$ cat src/rtl/regfile_write_arbiter.sv
// Register-file write-port arbiter.
// Clears x1..x31 after reset, then grants one of two writeback requesters
// per cycle. Requester B has priority unless A has waited long enough.
// Accepted writes appear on a single registered write port one cycle later.
module regfile_write_arbiter #(
  parameter int unsigned STARVE_LIMIT   = 4,
  parameter bit          CLEAR_ON_RESET = 1'b1
) (
  input  logic        clk,
  input  logic        rst,
  input  logic        a_valid,
  input  logic [4:0]  a_rd,
  input  logic [31:0] a_data,
  output logic        a_ready,
  input  logic        b_valid,
  input  logic [4:0]  b_rd,
  input  logic [31:0] b_data,
  output logic        b_ready,
  output logic        we,
  output logic [4:0]  rd,
  output logic [31:0] wd,
  output logic        init_done
);

  typedef enum logic {
    ST_CLEAR = 1'b0,
    ST_RUN   = 1'b1
  } state_t;

  localparam state_t     LP_RST_STATE = CLEAR_ON_RESET ? ST_CLEAR : ST_RUN;
  localparam logic [3:0] LP_LIMIT     = 4'(STARVE_LIMIT);
  localparam logic [4:0] LP_LAST_REG  = 5'd31;

  state_t      r_state;
  state_t      w_state_nxt;
  logic [4:0]  r_clr_cnt;
  logic [3:0]  r_wait_cnt;
  logic        r_we;
  logic [4:0]  r_rd;
  logic [31:0] r_wd;
  logic        r_init_done;

  logic        w_a_ready;
  logic        w_b_ready;
  logic        w_a_starved;
  logic        w_xfer;
  logic [4:0]  w_sel_rd;
  logic [31:0] w_sel_data;

  // State register; reset picks CLEAR or RUN depending on CLEAR_ON_RESET.
  always_ff @(posedge clk) begin
    if (rst) begin
      r_state <= LP_RST_STATE;
    end else begin
      r_state <= w_state_nxt;
    end
  end

  // Next-state logic, grant decision and selection of the winning write.
  always_comb begin
    w_state_nxt = r_state;
    w_a_ready   = 1'b0;
    w_b_ready   = 1'b0;
    w_a_starved = (r_wait_cnt >= LP_LIMIT);
    w_xfer      = 1'b0;
    w_sel_rd    = '0;
    w_sel_data  = '0;
    case (r_state)
      ST_CLEAR: begin
        if (r_clr_cnt == LP_LAST_REG) begin
          w_state_nxt = ST_RUN;
        end
      end
      ST_RUN: begin
        if (!rst) begin
          w_a_ready = a_valid && (!b_valid || w_a_starved);
          w_b_ready = b_valid && !w_a_ready;
        end
      end
      default: w_state_nxt = LP_RST_STATE;
    endcase
    w_xfer = w_a_ready || w_b_ready;
    if (w_a_ready) begin
      w_sel_rd   = a_rd;
      w_sel_data = a_data;
    end else if (w_b_ready) begin
      w_sel_rd   = b_rd;
      w_sel_data = b_data;
    end
  end

  // Clear counter walks x1..x31 and stops at 31 rather than wrapping.
  always_ff @(posedge clk) begin
    if (rst) begin
      r_clr_cnt <= 5'd1;
    end else if (r_state == ST_CLEAR && r_clr_cnt != LP_LAST_REG) begin
      r_clr_cnt <= r_clr_cnt + 5'd1;
    end
  end

  // Starvation counter: counts RUN cycles where A waits, saturating at 15.
  always_ff @(posedge clk) begin
    if (rst) begin
      r_wait_cnt <= '0;
    end else if (!a_valid || w_a_ready) begin
      r_wait_cnt <= '0;
    end else if (r_state == ST_RUN && r_wait_cnt != 4'hF) begin
      r_wait_cnt <= r_wait_cnt + 4'd1;
    end
  end

  // Registered write port: clear writes, granted writes, or an idle cycle.
  always_ff @(posedge clk) begin
    if (rst) begin
      r_we <= 1'b0;
      r_rd <= '0;
      r_wd <= '0;
    end else if (r_state == ST_CLEAR) begin
      r_we <= 1'b1;
      r_rd <= r_clr_cnt;
      r_wd <= '0;
    end else if (w_xfer) begin
      // x0 is hardwired: the transfer is accepted but never written.
      r_we <= (w_sel_rd != 5'd0);
      r_rd <= w_sel_rd;
      r_wd <= w_sel_data;
    end else begin
      r_we <= 1'b0;
    end
  end

  // init_done mirrors the RUN state one register stage deep.
  always_ff @(posedge clk) begin
    if (rst) begin
      r_init_done <= (LP_RST_STATE == ST_RUN);
    end else begin
      r_init_done <= (w_state_nxt == ST_RUN);
    end
  end

  assign a_ready   = w_a_ready;
  assign b_ready   = w_b_ready;
  assign we        = r_we;
  assign rd        = r_rd;
  assign wd        = r_wd;
  assign init_done = r_init_done;

endmodule

$ cat config.mk
export PLATFORM = ihp-sg13g2
export DESIGN_NAME = regfile_write_arbiter
export DESIGN_NICKNAME = d
export VERILOG_FILES = /design/src/rtl/regfile_write_arbiter.sv
export SDC_FILE = /design/constraint.sdc
export NUM_CORES = 1
export LEC_CHECK = 0
export BUFFER_PORTS_ARGS = -buffer_cell sg13g2_buf_2
export CAP_MARGIN = 15
export CELL_PAD_IN_SITES_DETAIL_PLACEMENT = 0
export CELL_PAD_IN_SITES_GLOBAL_PLACEMENT = 1
export CORE_UTILIZATION = 40
export DETAILED_ROUTE_END_ITERATION = 16
export PLACE_DENSITY_LB_ADDON = 0.25
export SYNTH_ARGS = -nofsm -noshare
export SYNTH_HDL_FRONTEND = slang
export SYNTH_SLANG_ARGS = --single-unit
$ cat constraint.sdc
create_clock -name clk -period 1.5 [get_ports clk]
set_clock_uncertainty 0.15 [all_clocks]
set_input_delay 0 -clock clk [delete_from_list [all_inputs] [get_ports clk]]
set_output_delay 0 -clock clk [all_outputs]
set_load 0.01 [all_outputs]
==> results of run 1 <==
==> worst min-delay path by stage <==
stage	slack, ps	depth (start not counted)	endpoint	start
final	70	5	rd[3]$_SDFFE_PP0P_	b_valid
after global routing	80	5	rd[3]$_SDFFE_PP0P_	b_valid
after CTS	50	5	rd[3]$_SDFFE_PP0P_	b_valid
after detailed placement	30	2	r_clr_cnt[4]$_SDFFE_PP0P_	rst
after global placement	20	2	r_clr_cnt[4]$_SDFFE_PP0P_	rst
after floorplan	-40	2	rd[0]$_SDFFE_PP0P_	a_rd[0]
==> synth_stat cells (2+ instances only) <==
| cell | number | share of area |
|---|---|---|
| a21o_1 | 2 | 0.0053 |
| a21oi_1 | 7 | 0.013 |
| a21oi_2 | 2 | 0.0061 |
| a221oi_1 | 6 | 0.018 |
| a22oi_1 | 2 | 0.0045 |
| and2_1 | 4 | 0.0076 |
| and4_1 | 2 | 0.0061 |
| buf_1 | 5 | 0.0076 |
| buf_4 | 2 | 0.0061 |
| buf_8 | 11 | 0.054 |
| dfrbpq_1 | 48 | 0.49 |
| inv_1 | 11 | 0.013 |
| mux2_1 | 32 | 0.12 |
| nand2_1 | 3 | 0.0046 |
| nand3_1 | 4 | 0.0076 |
| nor2_1 | 73 | 0.11 |
| nor2b_2 | 2 | 0.0053 |
| nor3_1 | 36 | 0.068 |
| o21ai_1 | 9 | 0.017 |
| or2_1 | 2 | 0.0038 |
| or4_1 | 2 | 0.0061 |
==> state kept, by name, indices dropped and copies added, names as in the netlist <==
register / flops
we: 1
r_clr_cnt: 5
init_done: 1
r_wait_cnt: 4
wd: 32
rd: 5
==> routing by layer <==
layer | up-vias | part of all wire | track usage
Metal1 | 1447 | - | -
Metal2 | 1189 | 0.57 | 0.2145
Metal3 | 61 | 0.40 | 0.1142
Metal4 | 0 | 0.029 | 0
Metal5 | - | 0 | 0
==> metrics by stage <==
stage / setup slack (ps) / util / hold WS, ps / cells / instance area, um2
floorplan: 508.7 / - / -36.12 / 321 / 5117
global placement: 366.1 / 0.5234 / 21.28 / 445 / 6037
detailed placement: 321.6 / 0.5234 / 25.27 / 445 / 6037
CTS: 10.75 / 0.6438 / 50.08 / 531 / 7425
global route: -0.3518 / 0.6487 / 80.32 / 537 / 7481
finish: 38.21 / 0.6487 / 66.31 / 537 / 7481
==> layout make-up <==
type,count,share of cell area
clock buffers,9,0.01746
repair buffers,225,0.3417
inverters,12,0.008974
multi-input cells,195,0.2707
tie cells,48,0.04657
flip-flops and latches,48,0.3146
==> repair_timing <==
item / in CTS / in global routing
setup buffers: 0 / 6
resized for setup: 0 / 7
hold buffers: 77 / 0
endpoints found under the hold margin: 48 / 0
setup endpoints to repair: 0 / 8
==> cell families (layout without fill, tap and decap cells) <==
kind of cell,after synthesis,in the layout,share of synthesized area
flip-flops,48,48,0.4924
multiplexers,32,32,0.1216
other,1,48,0.001520
buffers and inverters,30,246,0.08207
XOR/XNOR,1,1,0.003040
AND/OR/NAND/NOR,133,133,0.2318
AO/OA/AOI/OAI,29,29,0.06761
==> worst min-delay path, stage by stage <==
cell      delay (ps)
buf_2            100
buf_1            120
nor2_1            70
nand2_1           50
a221oi_1          70
==> where the power goes <==
| part | switching (mW) | total [mW] | internal, mW |
|---|---|---|---|
| clock network | 0.273 | 0.494 | 0.221 |
| registers | 0.00800 | 1.75 | 1.74 |
| logic | 0.129 | 0.348 | 0.218 |
==> metrics, run 1 <==
Synth Flop Type dfrbpq_1; Seq/Total Area, Yosys 0.4924; Reg2Reg Depth 6; Fin Setup TNS 0 ps; number of global-route vias before repair 2795; hpwl dp 8548 um; n_taps 0; Syn Area/Cell ~17 um2; Lkg Pwr approximately 310 nW; Worst Setup SP r_wait_cnt[3]$_SDFFE_PP0P_; DRT Metal2 WL 7004 um; Vias ~2700; FMAX slightly below 700 MHz; Worst R2R Start r_wait_cnt[3]$_SDFFE_PP0P_; initial antenna violation count 0; Area Overhead vs Synth 56.65%; outcome completed; WP depth 6; wire per inst 23.00 um; final clock period utilization by the worst path 0.9745; Vias per Instance between 5 and 6; I/O Pins around 120; WP data required roughly 1500 ps; maximum vdd drop between 0.004 and 0.005 V; max-fanout violation count 0; Cell variety after synth 30; power per cell area 346.5 nW/um2; Clock Latency Late Sink approximately 230 ps; I/O Buffers ~120; final net count roughly 620; Pre-antenna DRT Iters 4; Setup violations, final 0; Max-slew headroom 0.9144; DRC 0; most common cell after layout, fill and taps aside buf_2; placer congestion estimate between 0.5 and 0.6; Tot Pwr between 2 and 3 mW; worst slew pin tran between 200 and 250 ps; Hold WC Path Type in -> reg; fillcell total between 500 and 600; Die Y between 100 and 150 um; final-report hold violation count 0; Synth Warn # 1; crit path capture rd[2]$_SDFFE_PP0P_; Crit Path Category reg -> reg; CTS Buf Count 9; critical-path cell list nor2_2, a21oi_2, buf_2, a221oi_1, dlygate4sd3_1, nor2_1; Routed Antenna Nets 0; chip width ~140 um; FF+latch count, synth 48; CTS tree built; Critical Path AT approximately 1400 ps; total length of routed Metal4 wires about 360 um; Reg-to-Reg End rd[2]$_SDFFE_PP0P_; H-tree Lvls 3; number of diodes 0; DR iter-0 viols 159; Mapped Cells between 200 and 300; global route overflow 0; core area roughly 12000 um2; largest net degree at the start of global routing 9; CP Capture Type register; clk sink count 48; slowest stage delay, CP between 400 and 500 ps; area of the multi-input gates 2025 um2; share of cells above drive strength 1 0.2663; total length of routed wires roughly 12000 um; reg2reg setup slack approximately 38 ps; Pins Over Slew Limit 0; slowest library cell on the worst path dlygate4sd3_1; Clock Tree Buf Depth 2; clock period minus worst slack roughly 1500 ps; Reg clk slew, reported paths about 50 ps; Core Rows 28; initial core utilization 0.4141; startpoint types register; first-pass GRT wire length approximately 19000 um; clk root buf buf_4; Tot GR Track Use 0.07902; CP top delay family buffers and inverters; MaxCap Viol Count 0; DR WL Metal3 around 5000 um; most frequent cells in the layout buf_2 (124), dlygate4sd3_1 (77), nor2_1 (73); FF/Latch Area ~2400 um2; Max Fanout on Critical Path 7; Crit path buffers/inverters 2; Netlist Area Pre-Place around 4800 um2; die area about 21000 um2
Power figures use the tool's default switching activity.
==> run 2, diff against run 1 <==
==> constraint.sdc (replaced) <==
create_clock -name clk -period 1.72 [get_ports clk]
set_clock_uncertainty 0.15 [all_clocks]
set_input_delay 0 -clock clk [delete_from_list [all_inputs] [get_ports clk]]
set_output_delay 0 -clock clk [all_outputs]
set_load 0.01 [all_outputs]
==> run 2 against run 1 <==
  * First-iteration DRC count decreased by 24%
  * Cell area is 1.0% lower
  * Critical path depth increased by 1
  * Worst setup slack improved by 90 ps
  * Utilization is 0.68 points lower
  * Register-to-register slack improved by 90 ps
  * Routed wire length down 5.0%
  * Clock-buffer cell count is the same
==> metrics, run 2 (same netlist as run 1, synthesis figures left out) <==
outcome completed; Post-DP Area about 6000 um2; most frequent cells in the layout buf_2 (119), dlygate4sd3_1 (76), nor2_1 (73); CTS Buf Count 9; initial antenna violation count 0; Core Rows 28; MaxCap Viol Count 0; die area 20810 um2; Max Fanout on Critical Path 6; Worst R2R Start r_wait_cnt[2]$_SDFFE_PP0P_; number of global-route vias before repair approximately 2700; H-tree Lvls 3; initial core utilization 0.4141; Fin Setup TNS 0 ps; power per cell area 299.1 nW/um2; Tot GR Track Use 0.07628; most common cell after layout, fill and taps aside buf_2; Setup Slack @ Placement between 400 and 500 ps; total length of routed Metal4 wires 209 um; total length of routed wires around 12000 um; Setup violations, final 0; maximum vdd drop roughly 0.0038 V; startpoint types register; DRC 0; final net count slightly above 600; Reg2Reg Depth 7; Crit Path Category reg -> reg; hpwl dp around 8800 um; clk root buf buf_4; Routed Antenna Nets 0; Critical Path AT around 1600 ps; wire per inst roughly 22 um; max reg flops 32; critical-path cell list nor2_2, a21o_2, buf_1, buf_1, nor2_1, nor3_1, dlygate4sd3_1; clk sink count 48; Max-slew headroom 0.9089; Clock Latency Late Sink ~230 ps; final clock period utilization by the worst path 0.9256; slowest library cell on the worst path dlygate4sd3_1; slowest stage delay, CP just under 400 ps; FMAX around 630 MHz; clock period minus worst slack roughly 1600 ps; core area around 12000 um2; Metal4 track demand over resource 0.004163; busiest grt layer Metal2; share of cells above drive strength 1 0.2590; first-pass GRT wire length between 15000 and 20000 um; unrepaired setup endpoints after global routing false; global route overflow 0; Hold WC Path Type in -> reg; max-fanout violation count 0; Worst Setup SP r_wait_cnt[2]$_SDFFE_PP0P_; Pins Over Slew Limit 0; Clock Tree Buf Depth 2; CP dominant cell by count buf_1; chip width 144.3 um; largest net degree at the start of global routing 9; Pre-antenna DRT Iters 4; CP Capture Type register; GR Layer Usage Metal3 0.1086; reg2reg setup slack about 130 ps; final-report hold violation count 0; worst hold slack 108.9 ps; CTS tree built; placer congestion estimate 0.5323; number of diodes 0; DP Cell Count 444; Final WS setup ~130 ps; Vias approximately 2500; Tot Pwr 2.214 mW; Area Overhead vs Synth 55.02%; worst slew pin tran between 200 and 250 ps; I/O Pins 119; DRT Metal2 WL roughly 7000 um; Die Y approximately 140 um; I/O Buffers about 120; Final Core Density 0.6419; Vias per Instance approximately 4.8; Metal2 usage 0.2051; Reg clk slew, reported paths approximately 50 ps; Lkg Pwr between 300 and 400 nW; DR WL Metal3 4668 um; post-route cell area 7403 um2; DR iter-0 viols about 120; crit path capture wd[23]$_SDFFE_PP0P_; n_taps 0; Reg-to-Reg End wd[23]$_SDFFE_PP0P_; non-filler cells, final about 530; WP data required ~1700 ps
-- run 2: area by class of cell --
type | count | area, um2
inverter | 12 | 67.13
tie | 48 | 348.4
sequential | 48 | 2351
multi-input combinational | 195 | 2025
clock buffer | 9 | 130.6
timing repair buffer | 217 | 2480
fill | 604 | 4130
-- run 2: worst max-delay path, delay by kind of cell, from the launching register on --
family                 cells  cell delay (ps)
buffers and inverters      3              690
AND/OR/NAND/NOR            3              260
flip-flops                 1              230
AO/OA/AOI/OAI              1              150
-- run 2: where the power goes --
group	total (mW)	switching (mW)	internal [mW]
combinational	0.256	0.104	0.152
sequential	1.53	0.00675	1.52
clock	0.432	0.239	0.193
total	2.21	0.350	1.86
-- run 2: worst min path at each step --
stage,endpoint,cells past startpoint,from
finish,r_wait_cnt[3]$_SDFFE_PP0P_,4,b_valid
global route,r_wait_cnt[3]$_SDFFE_PP0P_,4,b_valid
CTS,r_wait_cnt[3]$_SDFFE_PP0P_,4,b_valid
detailed placement,rd[0]$_SDFFE_PP0P_,2,rst
global placement,rd[0]$_SDFFE_PP0P_,2,rst
floorplan,rd[0]$_SDFFE_PP0P_,2,a_rd[0]
-- run 2: timing repair --
action,CTS,global route
endpoints found under the setup margin,0,4
hold buffers,76,0
setup buffers,0,0
gates resized for setup,0,1
hold endpoints to repair,46,0
-- run 2: routing by layer --
layer | vias up | share of wire
Metal2 | 1062 | 0.58
Metal3 | 32 | 0.40
Metal1 | 1435 | -
Metal5 | - | 0.00043
Metal4 | 2 | 0.018
==> run 3, diff against run 2 <==
--- a/config.mk
+++ b/config.mk
@@ -11,7 +11,7 @@
 export CELL_PAD_IN_SITES_GLOBAL_PLACEMENT = 1
 export CORE_UTILIZATION = 40
 export DETAILED_ROUTE_END_ITERATION = 16
-export PLACE_DENSITY_LB_ADDON = 0.25
+export PLACE_DENSITY = 0.91
 export SYNTH_ARGS = -nofsm -noshare
 export SYNTH_HDL_FRONTEND = slang
 export SYNTH_SLANG_ARGS = --single-unit
==> run 3 against run 2 <==
  * Fmax decreased by 3.2%
  * Clock-buffer cell count unchanged
  * Sequential power about the same
  * Via count increased by 8.8%
  * Register-to-register slack got worse by 50 ps
  * Utilization increased by 1.1 points
  * Clock power decreased by 2%
  * Critical endpoint is now rd[0]$_SDFFE_PP0P_
  * Highest routed layer is now Metal4
==> metrics, run 3 (same netlist as run 1, synthesis figures left out) <==
hold depth 3; power per cell area ~300 nW/um2; Worst R2R Start init_done$_SDFF_PP0_; Clock Tree Buf Depth 2; CP Capture Type register; fillcell total 574; Crit Path Category reg -> reg; clk root buf buf_4; clk sink count 48; number of global-route vias before repair 2802; slowest stage delay, CP roughly 390 ps; Reg-to-Reg End rd[0]$_SDFFE_PP0P_; Die Y about 140 um; critical-path cell list nor2b_2, nand3_1, dlygate4sd3_1, a21oi_1, dlygate4sd3_1; Pre-antenna DRT Iters 4; die area about 21000 um2; Tot Pwr roughly 2.2 mW; final net count 618; Critical Path AT between 1500 and 2000 ps; Vias between 2000 and 3000; CTS tree built; clock period minus worst slack 1644 ps; final clock period utilization by the worst path 0.9560; startpoint types register; hpwl dp ~8700 um; Setup violations, final 0; CP top delay family buffers and inverters; outcome completed; Lkg Pwr 309.4 nW; Tot GR Track Use 0.08006; worst slew pin tran 230.3 ps; first-pass GRT wire length 18950 um; hold wc startpoint rst; Pins Over Slew Limit 0; slowest library cell on the worst path dlygate4sd3_1; wire per inst between 20 and 25 um; Core Rows 28; worst hold slack about 140 ps; final-report hold violation count 0; Routed Antenna Nets 0; number of diodes 0; reg2reg setup slack 80 ps; initial core utilization 0.4141; Hold WC Path Type in -> reg; Max-slew headroom 0.9082; Clock Latency Late Sink 220 ps; Final Core Density 0.6525; DRC 0; Crit path buffers/inverters 2; global route overflow 0; placer congestion estimate around 0.53; Reg2Reg Depth 5; chip width between 100 and 150 um; DR iter-0 viols between 200 and 250; most common cell after layout, fill and taps aside buf_2; WP data required ~1700 ps; total length of routed wires between 10000 and 15000 um; share of cells above drive strength 1 0.2639; CTS Buf Count 9; Area Overhead vs Synth 57.56%; I/O Pins 119; Reg clk slew, reported paths around 50 ps; Vias per Instance around 5.1; end of the worst hold path r_clr_cnt[4]$_SDFFE_PP0P_; MaxCap Viol Count 0; max-fanout violation count 0; CP dominant cell by count dlygate4sd3_1; n_taps 0; max reg flops 32; FMAX between 600 and 700 MHz; maximum vdd drop between 0.003 and 0.004 V; I/O Buffers roughly 120; Max Fanout on Critical Path 7; largest net degree at the start of global routing 9; core area around 12000 um2; most frequent cells in the layout buf_2 (121), dlygate4sd3_1 (80), nor2_1 (73); H-tree Lvls 3; initial antenna violation count 0
## run 3: per-stage QoR
stage | setup TNS [ps] | setup WS, ps | area (um2) | cells
5_1_grt | -3.609 | -3.609 | 7524 | 538
2_1_floorplan | 0 | 728.7 | 5117 | 321
6_report | 0 | 75.62 | 7524 | 538
3_3_place_gp | 0 | 501.8 | 6024 | 442
4_1_cts | 0 | 37.57 | 7461 | 531
3_5_place_dp | 0 | 414.3 | 6024 | 442
## run 3: timing repair
action | 4_1_cts | 5_1_grt
endpoints found under the setup margin | 0 | 28
setup buffers | 0 | 7
endpoints found under the hold margin | 48 | 0
gates resized for setup | 0 | 5
hold buffers | 80 | 0
## run 3: worst max path at each step
stage,start,end,slack [ps],cells past startpoint
after floorplan,r_wait_cnt[2]$_SDFFE_PP0P_,r_wait_cnt[2]$_SDFFE_PP0P_,730,5
after global routing,init_done$_SDFF_PP0_,rd[0]$_SDFFE_PP0P_,-4,5
final,init_done$_SDFF_PP0_,rd[0]$_SDFFE_PP0P_,80,5
after CTS,r_wait_cnt[2]$_SDFFE_PP0P_,rd[0]$_SDFFE_PP0P_,40,6
after global placement,r_wait_cnt[2]$_SDFFE_PP0P_,wd[26]$_SDFFE_PP0P_,500,6
after detailed placement,r_wait_cnt[2]$_SDFFE_PP0P_,wd[27]$_SDFFE_PP0P_,410,6
## run 3: cell type report
class | count | area [um2] | area share
Inverter | 12 | 67.13 | 0.008922
Clock buffer | 9 | 130.6 | 0.01736
Sequential cell | 48 | 2353 | 0.3128
Tie cell | 48 | 348.4 | 0.04630
Multi-Input combinational cell | 195 | 2025 | 0.2691
Timing Repair Buffer | 226 | 2600 | 0.3456
## run 3: worst min-delay path, cell delays in order
cell,delay (ps)
dlygate4sd3_1,340
buf_2,110
a21oi_2,30
## run 3: report_power, final
part	internal [mW]	switching (mW)
sequential	1.52	0.00719
clock	0.192	0.233
combinational	0.157	0.107
total	1.87	0.347
## run 3: layer usage
layer,routed length [um],track usage
Metal5,0,0
Metal4,617,0.007011
Metal3,4513,0.1022
Metal2,7250,0.2283
